$ cat src/rtl/keypad_pkg.sv
// Key codes and session state encodings shared by the keypad scanner, the amount
// entry controller and the charge controller.
package keypad_pkg;

    localparam logic [3:0] KEY_DIGIT_MAX = 4'd9;
    localparam logic [3:0] KEY_START     = 4'd10;
    localparam logic [3:0] KEY_CLEAR     = 4'd11;
    localparam logic [3:0] KEY_CONFIRM   = 4'd12;

    typedef enum logic [1:0] {
        ST_IDLE      = 2'd0,
        ST_ENTRY     = 2'd1,
        ST_CONFIRMED = 2'd2
    } state_e;

    function automatic logic is_digit(input logic [3:0] key);
        return key <= KEY_DIGIT_MAX;
    endfunction

    function automatic logic [6:0] bcd2bin(input logic [3:0] hi, input logic [3:0] lo);
        return 7'(hi) * 7'd10 + 7'(lo);
    endfunction

endpackage

$ cat src/rtl/amount_entry_controller_key_event_detect.sv
// Turns the scanner's press level into a one-cycle key event and presents the key
// code for that cycle.
module key_event_detect
    import keypad_pkg::*;
(
    input  logic       clk,
    input  logic       rst_i,
    input  logic       press_i,
    input  logic [3:0] key_value_i,
    output logic       key_evt_o,
    output logic [3:0] key_code_o
);

    logic press_q;

    // Resetting to 1 means a key still held through reset needs a fresh press.
    always_ff @(posedge clk or posedge rst_i) begin
        if (rst_i) begin
            press_q <= 1'b1;
        end else begin
            press_q <= press_i;
        end
    end

    assign key_evt_o  = press_i & ~press_q;
    assign key_code_o = key_evt_o ? key_value_i : 4'd0;

endmodule

$ cat src/rtl/amount_entry_controller.sv
// Session sequencer: collects up to two decimal digits, validates the amount on
// confirm, holds it for the charge controller and aborts abandoned entries.
module amount_entry_controller
    import keypad_pkg::*;
#(
    parameter int MAX_AMOUNT  = 20,
    parameter int TIMEOUT_CYC = 10000,
    parameter int TMR_W       = 14
) (
    input  logic       clk,
    input  logic       rst_n,
    input  logic       press,
    input  logic [3:0] key_value,
    input  logic       charge_done,
    output logic [1:0] state,
    output logic [3:0] digit_hi,
    output logic [3:0] digit_lo,
    output logic [6:0] amount,
    output logic       amount_valid,
    output logic       err
);

    localparam logic [TMR_W-1:0] TMR_LAST = TMR_W'(TIMEOUT_CYC - 1);
    localparam logic [6:0]       AMT_MAX  = 7'(MAX_AMOUNT);

    state_e           state_q;
    logic [3:0]       digit_hi_q;
    logic [3:0]       digit_lo_q;
    logic [6:0]       amount_q;
    logic [1:0]       count_q;
    logic [TMR_W-1:0] timer_q;
    logic             amount_valid_q;
    logic             err_q;

    logic             key_evt;
    logic [3:0]       key_code;

    key_event_detect u_key_event_detect (
        .clk         (clk),
        .rst_i       (rst_n),
        .press_i     (press),
        .key_value_i (key_value),
        .key_evt_o   (key_evt),
        .key_code_o  (key_code)
    );

    always_ff @(posedge clk or posedge rst_n) begin
        if (rst_n) begin
            state_q        <= ST_IDLE;
            digit_hi_q     <= 4'd0;
            digit_lo_q     <= 4'd0;
            amount_q       <= 7'd0;
            count_q        <= 2'd0;
            timer_q        <= '0;
            amount_valid_q <= 1'b0;
            err_q          <= 1'b0;
        end else begin
            amount_valid_q <= 1'b0;
            err_q          <= 1'b0;
            case (state_q)
                ST_IDLE: begin
                    timer_q <= '0;
                    if (key_evt && key_code == KEY_START) begin
                        state_q    <= ST_ENTRY;
                        digit_hi_q <= 4'd0;
                        digit_lo_q <= 4'd0;
                        amount_q   <= 7'd0;
                        count_q    <= 2'd0;
                    end
                end
                ST_ENTRY: begin
                    if (key_evt) begin
                        timer_q <= '0;
                        if (is_digit(key_code)) begin
                            if (count_q < 2'd2) begin
                                // amount follows the shifted digits in the same edge
                                digit_hi_q <= digit_lo_q;
                                digit_lo_q <= key_code;
                                amount_q   <= bcd2bin(digit_lo_q, key_code);
                                count_q    <= count_q + 2'd1;
                            end
                        end else if (key_code == KEY_START || key_code == KEY_CLEAR) begin
                            digit_hi_q <= 4'd0;
                            digit_lo_q <= 4'd0;
                            amount_q   <= 7'd0;
                            count_q    <= 2'd0;
                        end else if (key_code == KEY_CONFIRM && amount_q != 7'd0) begin
                            if (amount_q <= AMT_MAX) begin
                                state_q        <= ST_CONFIRMED;
                                amount_valid_q <= 1'b1;
                            end else begin
                                err_q      <= 1'b1;
                                digit_hi_q <= 4'd0;
                                digit_lo_q <= 4'd0;
                                amount_q   <= 7'd0;
                                count_q    <= 2'd0;
                            end
                        end
                    end else if (timer_q == TMR_LAST) begin
                        state_q    <= ST_IDLE;
                        err_q      <= 1'b1;
                        timer_q    <= '0;
                        digit_hi_q <= 4'd0;
                        digit_lo_q <= 4'd0;
                        amount_q   <= 7'd0;
                        count_q    <= 2'd0;
                    end else begin
                        timer_q <= timer_q + 1'b1;
                    end
                end
                ST_CONFIRMED: begin
                    timer_q <= '0;
                    if (charge_done) begin
                        state_q    <= ST_IDLE;
                        digit_hi_q <= 4'd0;
                        digit_lo_q <= 4'd0;
                        amount_q   <= 7'd0;
                        count_q    <= 2'd0;
                    end
                end
                default: begin
                    state_q    <= ST_IDLE;
                    timer_q    <= '0;
                    digit_hi_q <= 4'd0;
                    digit_lo_q <= 4'd0;
                    amount_q   <= 7'd0;
                    count_q    <= 2'd0;
                end
            endcase
        end
    end

    assign state        = state_q;
    assign digit_hi     = digit_hi_q;
    assign digit_lo     = digit_lo_q;
    assign amount       = amount_q;
    assign amount_valid = amount_valid_q;
    assign err          = err_q;

endmodule

$ cat config.mk
export PLATFORM = asap7
export DESIGN_NAME = amount_entry_controller
export DESIGN_NICKNAME = d
export VERILOG_FILES = /design/src/rtl/keypad_pkg.sv /design/src/rtl/amount_entry_controller_key_event_detect.sv /design/src/rtl/amount_entry_controller.sv
export SDC_FILE = /design/constraint.sdc
export NUM_CORES = 1
export LEC_CHECK = 0
export BUFFER_PORTS_ARGS = -buffer_cell BUFx2_ASAP7_75t_R
export CAP_MARGIN = 20
export CORE_MARGIN = 2
export CORE_UTILIZATION = 50
export CORNER = TC
export CTS_BUF_LIST = BUFx2_ASAP7_75t_R BUFx4_ASAP7_75t_R BUFx8_ASAP7_75t_R
export DETAILED_ROUTE_END_ITERATION = 10
export GPL_ROUTABILITY_DRIVEN = 0
export HOLD_SLACK_MARGIN = 3.0
export PLACE_DENSITY_LB_ADDON = 0.3
export SLEW_MARGIN = 5
export SYNTH_ARGS = -nofsm -noshare
export SYNTH_HDL_FRONTEND = slang
export SYNTH_HIERARCHICAL = 1
export SYNTH_MINIMUM_KEEP_SIZE = 0
export SYNTH_SLANG_ARGS = --single-unit
$ cat constraint.sdc
# times in ps, capacitances in fF
create_clock -name clk -period 712 [get_ports clk]
set_input_delay 106.8 -clock clk [delete_from_list [all_inputs] [get_ports clk]]
set_output_delay 106.8 -clock clk [all_outputs]
set_load 1 [all_outputs]
==> flow_metrics.env, run 1 <==
export IMPL_status="finished clean"
export IMPL_drt_iter0_drc=35
export IMPL_overflow=0
export IMPL_synth_comb_area_leader="simple AND/OR/NAND/NOR gates"
export IMPL_numCtsBuffers=5
export IMPL_critPathRequiredTime_ps=747
export IMPL_start_util_pct=52.6
export IMPL_fmax_ghz=2.22
export IMPL_fin_skew_ps=4.23
export IMPL_worst_slew_pin_transition_ps=148
export IMPL_rr_endpoint="digit_lo[1]"
export IMPL_m2_usage_pct=12.2
export IMPL_startpoint="timer_q[0]"
export IMPL_synth_seq_cells=35
export IMPL_nets=288
export IMPL_fp_row_count=28
export IMPL_core_area_um2=59.2
export IMPL_syn_inst=227
export IMPL_drc=0
export IMPL_finalHoldViolations=0
export IMPL_irDropWorstVdd_mv=1.72
export IMPL_hpwl_um=440
export IMPL_ys_flop_type="DFFASRHQNx1"
export IMPL_postCtsSetupRepairBufs=0
export IMPL_cts_root_buf="BUFx2"
export IMPL_m4_usage_pct=2.24
export IMPL_ys_seq_area_share_pct=42.6
export IMPL_netlist_area_um2=31.1
export IMPL_wl_um=569
export IMPL_place_area_um2=35.2
export IMPL_fin_hold_ws_ps=47.4
export IMPL_synth_avg_cell_area_um2=0.137
export IMPL_worstSetupEndpointType="register"
export IMPL_clk_pin_slew_worst_paths_ps=30
export IMPL_synthSimpleGateAreaFrac_pct=22.5
export IMPL_totalNegativeSetupSlack_ps=0
export IMPL_hold_class="input port to asynchronous set/reset pin"
export IMPL_synth_top_area_share_pct=42.6
export IMPL_dieArea_um2=141
export IMPL_grt_pass1_wl_um=935
export IMPL_design_area_um2=35.9
export IMPL_synthToLayoutAreaGrowth_pct=15.4
export IMPL_cp_max_fo=20
export IMPL_synth_compound_area_share_pct=20.6
export IMPL_synth_most_common_cell="DFFASRHQNx1"
export IMPL_pin_count=27
export IMPL_slew_viol_final=0
export IMPL_yosys_area_share_adder_pct=0.843
export IMPL_numPortBuffers=26
export IMPL_htree_num_levels=2
export IMPL_viasPerCell=6.68
export IMPL_synthXorXnorAreaFrac_pct=5.66
export IMPL_r2r_slack_ps=262
export IMPL_yosysWarnings=33
export IMPL_yosys_top_cells_count="DFFASRHQNx1 (35), INVx1 (27), AO21x1 (17)"
export IMPL_arrival_ps=484
export IMPL_wl_per_cell_um=1.69
export IMPL_power_density_mw_per_mm2=7290
export IMPL_antennaDiodeCount=0
export IMPL_r2r_start="timer_q[0]"
export IMPL_r2r_cells=6
export IMPL_n_fill_cell=369
export IMPL_drtAntennaViolNets=0
export IMPL_cts_repair_resized=0
export IMPL_async_flop_share_pct=100
export IMPL_place_inst=329
export IMPL_grt_max_degree=21
export IMPL_worstSetupPathType="register to register"
export IMPL_grt_setup_unrepaired="no"
export IMPL_track_usage_pct=5.12
export IMPL_busiest_layer="M2"
export IMPL_min_period_ps=450
export IMPL_postCtsHoldBufs=0
export IMPL_max_slew_margin_rel_pct=53.8
export IMPL_grt_pass1_vias=1928
export IMPL_cts_sinks=35
export IMPL_die_w_um=11.9
export IMPL_synthTopCellsByArea="DFFASRHQNx1 (43%), OA21x2 (5.2%), AO21x1 (4.8%)"
export IMPL_clk_latency_ps=51
export IMPL_stdcell_count=337
export IMPL_synth_area_leader_cell="DFFASRHQNx1"
export IMPL_die_y_um=11.9
export IMPL_drv_cap=0
export IMPL_fin_crit_sh_pct=63.1
export IMPL_drtPass1Iterations=2
export IMPL_cts_buffer_depth=2
export IMPL_cts_tree="done"
export IMPL_num_vias=2252
export IMPL_setup_viol=0
export IMPL_leakagePower_nw=23.5
export IMPL_yosysUniqueCellTypes=31
export IMPL_cp_start_kind="register"
export IMPL_final_layout_size_suffix_gt1_share_pct=31.3
export IMPL_m3_usage_pct=9.35
## area by class of cell
type	count	area, µm²	area share (%)
Tap cell	56	1.63	4.54
Clock buffer	8	0.787	2.19
Multi-Input combinational cell	147	15.4	43.0
Sequential cell	35	13.3	36.9
Timing Repair Buffer	27	1.98	5.52
Inverter	29	1.30	3.61
Tie cell	35	1.53	4.26
## worst max-delay path, cell delays in order, from the launching register on
cell and delay (ps):
DFFASRHQNx1 81, OR4x1 61, OR5x1 56, OA21x2 48
OR4x1 97, INVx2 52, OA21x2 33
## cell usage in the layout, fill, tap and decap left out, types with 3 or more instances in the layout
cell and count:
DFFASRHQNx1 35, TIEHIx1 35, BUFx2 32, INVx1 27
AO21x1 17, AND3x1 16, OA21x2 16, OR3x1 12
NAND2x1 11, AND2x2 9, XNOR2x2 9, NOR2x1 7
AOI21x1 6, OR4x1 5, OR2x2 5, AOI211x1 4
AO22x1 4, OAI21x1 4, AND3x2 4, OR5x1 3
OA211x2 3
## through the flow
| step | utilization, % | power [W] | setup WS [ps] |
|---|---|---|---|
| 2_1_floorplan | - | 0.000207 | 323 |
| 3_3_place_gp | 59.4 | 0.000227 | 257 |
| 3_5_place_dp | 59.4 | 0.000228 | 251 |
| 4_1_cts | 60.7 | 0.000263 | 266 |
| 5_1_grt | 60.7 | 0.000274 | 249 |
| 6_report | 60.7 | 0.000262 | 262 |
## power breakdown
| group | leakage, nW | switching [W] | internal [W] |
|---|---|---|---|
| Sequential | 5.41 | 0.0000187 | 0.0000659 |
| Combinational | 17.2 | 0.0000686 | 0.0000732 |
| Clock | 0.887 | 0.0000179 | 0.0000179 |
| Total | 23.5 | 0.000105 | 0.000157 |
## kinds of logic (layout without fill, tap and decap cells)
kind of cell	count (synthesis)	count (layout)
AND/OR/NAND/NOR	76	76
other	2	35
AO/OA/AOI/OAI	58	58
flip-flops	35	35
buffers and inverters	43	64
adder cells (fa/ha/maj)	2	2
XOR/XNOR	11	11
## flip-flops by register name, summed over array words and instances, names as in the netlist
signal                      flops
state                           2
err                             1
timer_q                        14
digit_hi                        4
count_q                         2
u_key_event_detect/press_q      1
amount_valid                    1
amount                          6
digit_lo                        4
## worst max-delay path by stage
| stage | end | slack [ps] |
|---|---|---|
| floorplan | digit_lo[2] | 323 |
| CTS | digit_lo[1] | 266 |
| global placement | count_q[1] | 257 |
| detailed placement | count_q[1] | 251 |
| finish | digit_lo[1] | 262 |
| global route | digit_lo[2] | 249 |
## layer usage
metal / up-vias / routed length [µm]
M5: 0 / 18
M3: 131 / 259
M6: 0 / 0
M7: - / 0
M2: 1257 / 223
M4: 20 / 67
M1: 844 / -
Power figures use the tool's default switching activity.
==> inputs of run 2 (changes only) <==
==> constraint.sdc (replaced) <==
# times in ps, capacitances in fF
create_clock -name clk -period 425 [get_ports clk]
set_input_delay 63.75 -clock clk [delete_from_list [all_inputs] [get_ports clk]]
set_output_delay 63.75 -clock clk [all_outputs]
set_load 1 [all_outputs]
==> run 2 against run 1 <==
Power up 69%. Sequential cell count unchanged. Clock skew up 0.51 ps. Sequential power up 67%. Non-clock buffer count up 4. First-iteration DRC count up 74%. Highest routed layer unchanged.
==> flow_metrics.env, run 2 (synthesis gave the netlist of run 1 again) <==
export IMPL_clk_latency_ps=52
export IMPL_pwr_share_comb_pct=54.1
export IMPL_grt_pass1_wl_um=965
export IMPL_critical_path_top_delay_family="simple AND/OR/NAND/NOR gates"
export IMPL_n_fill_cell=359
export IMPL_wl_um=573
export IMPL_totalNegativeSetupSlack_ps=0
export IMPL_irDropWorstVdd_mv=2.65
export IMPL_p_total_w=0.000443
export IMPL_startpoint="u_key_event_detect/press_q"
export IMPL_place_inst=332
export IMPL_antennaDiodeCount=0
export IMPL_fin_crit_sh_pct=90.4
export IMPL_synthToLayoutAreaGrowth_pct=16.5
export IMPL_sw_frac_of_total_pct=40.4
export IMPL_drc=0
export IMPL_core_area_um2=59.2
export IMPL_stdcell_count=341
export IMPL_numPortBuffers=26
export IMPL_num_vias=2193
export IMPL_slew_viol_final=0
export IMPL_internal_power_w=0.000264
export IMPL_overflow=0
export IMPL_dieArea_um2=141
export IMPL_final_layout_size_suffix_gt1_share_pct=32.3
export IMPL_fin_skew_ps=4.74
export IMPL_status="finished clean"
export IMPL_wl_per_cell_um=1.68
export IMPL_drtAntennaViolNets=0
export IMPL_seq_power_share_pct=31.9
export IMPL_cts_sinks=35
export IMPL_cp_max_fo=13
export IMPL_p_switching_w=0.000179
export IMPL_holdPathStages=1
export IMPL_min_from="press"
export IMPL_worstSetupEndpointType="register"
export IMPL_numCtsBuffers=5
export IMPL_critPathBufInv=1
export IMPL_drtPass1Iterations=2
export IMPL_grt_pass1_vias=2056
export IMPL_clk_pin_slew_worst_paths_ps=33
export IMPL_clkPwrFrac_pct=14.0
export IMPL_path_cells="AND3x2 -> NAND2x1 -> OR3x1 -> OA211x2 -> OR4x1 -> INVx2 -> AO32x1"
export IMPL_grt_max_degree=19
export IMPL_arrival_ps=420
export IMPL_worst_slew_pin_transition_ps=148
export IMPL_hpwl_um=439
export IMPL_drt_iter0_drc=61
export IMPL_cpPeakStageDelay_ps=75
export IMPL_fmax_ghz=2.60
export IMPL_htree_num_levels=2
export IMPL_largest_register="timer_q"
export IMPL_crit_cells=7
export IMPL_postCtsSetupRepairBufs=0
export IMPL_pin_count=27
export IMPL_largest_reg_flops=14
export IMPL_finalHoldViolations=0
export IMPL_cp_start_kind="register"
export IMPL_power_density_mw_per_mm2=12200
export IMPL_max_slew_margin_rel_pct=53.9
export IMPL_r2r_start="u_key_event_detect/press_q"
export IMPL_viasPerCell=6.43
export IMPL_min_period_ps=384
export IMPL_fp_row_count=28
export IMPL_cts_repair_resized=0
export IMPL_crit_slowest_cell="DFFASRHQNx1"
export IMPL_final_cell_mix="DFFASRHQNx1 (35), TIEHIx1 (35), BUFx2 (32), INVx1 (27), AO21x1 (17)"
export IMPL_grt_setup_unrepaired="no"
export IMPL_nets=292
export IMPL_drv_cap=0
export IMPL_hold_class="input port to register"
export IMPL_die_w_um=11.9
export IMPL_die_y_um=11.9
export IMPL_worstSetupPathType="register to register"
export IMPL_track_usage_pct=5.23
export IMPL_leakagePower_nw=24.1
export IMPL_critPathRequiredTime_ps=461
export IMPL_cts_tree="done"
export IMPL_cts_buffer_depth=2
export IMPL_cts_root_buf="BUFx2"
export IMPL_r2r_cells=7
export IMPL_setup_viol=0
export IMPL_start_util_pct=52.6
[run 2: changes by cell type in the layout (fill, tap and decap cells not counted), sizes merged]
| cell | previous run | this run |
|---|---|---|
| INV | 29 | 30 |
| BUF | 35 | 38 |
[run 2: layout make-up]
cell class | instances | area (µm²) | area share (%)
Clock inverter | 1 | 0.0875 | 0.241
Clock buffer | 7 | 0.714 | 1.97
Tie cell | 35 | 1.53 | 4.22
Inverter | 29 | 1.30 | 3.58
Sequential cell | 35 | 13.3 | 36.6
Timing Repair Buffer | 31 | 2.32 | 6.39
Multi-Input combinational cell | 147 | 15.4 | 42.5
Tap cell | 56 | 1.63 | 4.50
[run 2: timing repair]
| action | 4_1_cts | 5_1_grt |
|---|---|---|
| endpoints found under the hold margin | 1 | 0 |
| hold buffers | 1 | 0 |
| setup endpoints to repair | 0 | 0 |
[run 2: worst reg2reg max path: cells and delay by family, from the launching register on]
family                 cells  stage delay, ps
AND/OR/NAND/NOR            4             181
flip-flops                 1              75
AO/OA/AOI/OAI              2              65
buffers and inverters      1              47
[run 2: power groups by stage]
stage / combinational (W) / sequential, W / clock (W)
2_1_floorplan: 0.000220 / 0.000127 / 0
3_3_place_gp: 0.000238 / 0.000144 / 0
3_5_place_dp: 0.000241 / 0.000143 / 0
4_1_cts: 0.000241 / 0.000141 / 0.0000629
5_1_grt: 0.000253 / 0.000144 / 0.0000658
6_report: 0.000240 / 0.000141 / 0.0000621
[run 2: worst paths after layout]
path                                         endpoint  slack (ps)
max                                        count_q[1]          41
min                        u_key_event_detect/press_q          13
max reg2reg                                count_q[1]          41
min reg2reg                                       err          68
max in group asynchronous                    state[0]         271
min in group asynchronous  u_key_event_detect/press_q          19
[run 2: metal layers]
layer / global-route usage [%] / vias to the layer above / wire length (µm)
M7: 0 / - / 0
M6: 0 / 0 / 0
M5: 1.27 / 0 / 16
M4: 2.18 / 22 / 56
M3: 9.96 / 112 / 274
M2: 12.1 / 1207 / 227
M1: - / 852 / -
[run 2: through the flow]
stage / hold WS, ps / instance area (µm²) / util (%) / worst slack (ps)
global placement: 64.4 / 35.4 / 59.8 / 39.1
detailed placement: 64.5 / 35.4 / 59.8 / 34.4
finish: 12.8 / 36.3 / 61.3 / 40.6
CTS: 11.0 / 36.3 / 61.3 / 43.4
floorplan: 44.7 / 32.6 / - / 70.0
global route: 9.56 / 36.3 / 61.3 / 32.8
==> inputs of run 3 (changes only) <==
--- a/config.mk
+++ b/config.mk
@@ -7,7 +7,7 @@
 export LEC_CHECK = 0
 export BUFFER_PORTS_ARGS = -buffer_cell BUFx2_ASAP7_75t_R
 export CAP_MARGIN = 20
-export CORE_MARGIN = 2
+export CORE_MARGIN = 1
 export CORE_UTILIZATION = 50
 export CORNER = TC
 export CTS_BUF_LIST = BUFx2_ASAP7_75t_R BUFx4_ASAP7_75t_R BUFx8_ASAP7_75t_R
==> run 3 against run 2 <==
Critical endpoint unchanged. Wire length decreased by 5.1%. Critical path type unchanged. Clock power fell by 2%. Combinational power about the same. Final area barely moved. Sequential share of layout area about the same.
==> flow_metrics.env, run 3 (synthesis gave the netlist of run 1 again) <==
export IMPL_status="finished clean"
export IMPL_die_y_um=9.89
export IMPL_n_fill_cell=352
export IMPL_m4WireLength_um=51
export IMPL_dieArea_um2=97.9
export IMPL_cts_tree="done"
export IMPL_worstSetupEndpointType="register"
export IMPL_wl_m2_um=219
export IMPL_place_area_um2=35.4
export IMPL_power_density_mw_per_mm2=12200
export IMPL_cts_root_buf="BUFx2"
export IMPL_clkPwrFrac_pct=13.7
export IMPL_arrival_ps=414
export IMPL_wl_per_cell_um=1.60
export IMPL_htree_num_levels=2
export IMPL_drt_iter0_drc=48
export IMPL_antennaDiodeCount=0
export IMPL_grt_max_degree=21
export IMPL_wl_um=544
export IMPL_pwr_share_comb_pct=54.2
export IMPL_sw_frac_of_total_pct=39.9
export IMPL_fin_skew_ps=4.73
export IMPL_grt_pass1_vias=1964
export IMPL_place_inst=332
export IMPL_nets=292
export IMPL_setup_viol=0
export IMPL_cts_sinks=35
export IMPL_synthToLayoutAreaGrowth_pct=16.5
export IMPL_numPortBuffers=26
export IMPL_drtAntennaViolNets=0
export IMPL_pin_count=27
export IMPL_worstSetupPathType="register to register"
export IMPL_rr_endpoint="count_q[1]"
export IMPL_internal_power_w=0.000265
export IMPL_irDropWorstVdd_mv=3.22
export IMPL_drtPass1Iterations=3
export IMPL_clk_latency_ps=51
export IMPL_hpwl_um=417
export IMPL_largest_register="timer_q"
export IMPL_finalHoldViolations=0
export IMPL_max_slew_margin_rel_pct=60.0
export IMPL_leakagePower_nw=24.0
export IMPL_r2r_start="u_key_event_detect/press_q"
export IMPL_track_usage_pct=7.18
export IMPL_min_from="press"
export IMPL_cp_start_kind="register"
export IMPL_finalWorstSetupSlack_ps=44.6
export IMPL_hold_end="u_key_event_detect/press_q"
export IMPL_viasPerCell=6.43
export IMPL_clk_pin_slew_worst_paths_ps=30
export IMPL_largest_reg_flops=14
export IMPL_cts_repair_resized=0
export IMPL_num_vias=2194
export IMPL_grt_setup_unrepaired="no"
export IMPL_fmax_ghz=2.63
export IMPL_r2r_slack_ps=45
export IMPL_p_switching_w=0.000176
export IMPL_fp_row_count=28
export IMPL_final_layout_size_suffix_gt1_share_pct=32.3
export IMPL_place_ws_ps=35.4
export IMPL_overflow=0
export IMPL_final_cell_mix="DFFASRHQNx1 (35), TIEHIx1 (35), BUFx2 (33), INVx1 (27), AO21x1 (17)"
export IMPL_start_util_pct=52.6
export IMPL_core_area_um2=59.2
export IMPL_r2r_cells=7
export IMPL_seq_power_share_pct=32.1
export IMPL_critPathRequiredTime_ps=458
export IMPL_numCtsBuffers=5
export IMPL_die_w_um=9.89
export IMPL_drv_cap=0
export IMPL_stdcell_count=341
export IMPL_hold_class="input port to register"
export IMPL_design_area_um2=36.3
export IMPL_drc=0
export IMPL_worst_slew_pin_transition_ps=128
export IMPL_grt_pass1_wl_um=917
export IMPL_fin_crit_sh_pct=89.5
export IMPL_totalNegativeSetupSlack_ps=0
export IMPL_cts_buffer_depth=2
export IMPL_cp_max_fo=13
export IMPL_holdPathStages=1
export IMPL_wl_m3_um=263
export IMPL_slew_viol_final=0
export IMPL_min_period_ps=380
run 3: how the worst max path moves through the flow:
| stage | startpoint | slack [ps] | cells after the start | endpoint |
|---|---|---|---|---|
| after global routing | u_key_event_detect/press_q | 29 | 7 | count_q[1] |
| final | u_key_event_detect/press_q | 45 | 7 | count_q[1] |
| after CTS | u_key_event_detect/press_q | 44 | 7 | count_q[1] |
| after global placement | press | 39 | 8 | count_q[1] |
| after floorplan | timer_q[0] | 70 | 8 | digit_lo[2] |
| after detailed placement | press | 35 | 8 | count_q[1] |
run 3: area by class of cell:
| type | instances | area [µm²] | area share [%] |
|---|---|---|---|
| clock buffers | 8 | 0.787 | 2.17 |
| inverters | 29 | 1.30 | 3.58 |
| multi-input cells | 147 | 15.4 | 42.6 |
| flip-flops and latches | 35 | 13.3 | 36.6 |
| well taps | 56 | 1.63 | 4.50 |
| tie cells | 35 | 1.53 | 4.22 |
| repair buffers | 31 | 2.32 | 6.39 |
run 3: per-layer routing:
metal  vias up  share of wire (%)  GRT usage (%)
M4          21                9.4           2.36
M6           0                  0              0
M2        1207                 40           17.3
M3         114                 48           13.7
M5           0                1.8           1.85
M7           -                  0              0
M1         852                  -              -
run 3: power groups by stage:
stage | combinational [W] | sequential [W] | clock (W)
final | 0.000239 | 0.000142 | 0.0000606
after global routing | 0.000252 | 0.000143 | 0.0000647
after CTS | 0.000240 | 0.000141 | 0.0000616
after detailed placement | 0.000239 | 0.000144 | 0
after global placement | 0.000237 | 0.000144 | 0
after floorplan | 0.000220 | 0.000127 | 0
run 3: worst max-delay path, stage by stage, from the launching register on:
cell and delay (ps):
DFFASRHQNx1 74, AND3x2 54, NAND2x1 18, OR3x1 32
OA211x2 32, OR4x1 73, INVx2 43, AO32x1 33
run 3: timing repair:
action | in CTS | in global routing
hold buffers | 1 | 0
setup buffers | 0 | 0
hold endpoints to repair | 1 | 0
run 3: through the flow:
step	hold slack [ps]	util [%]	power, W
final	15.5	61.3	0.000441
after global routing	10.1	61.3	0.000460
after CTS	13.1	61.3	0.000443
after detailed placement	64.8	59.8	0.000383
after global placement	64.2	59.8	0.000381
after floorplan	44.7	-	0.000347
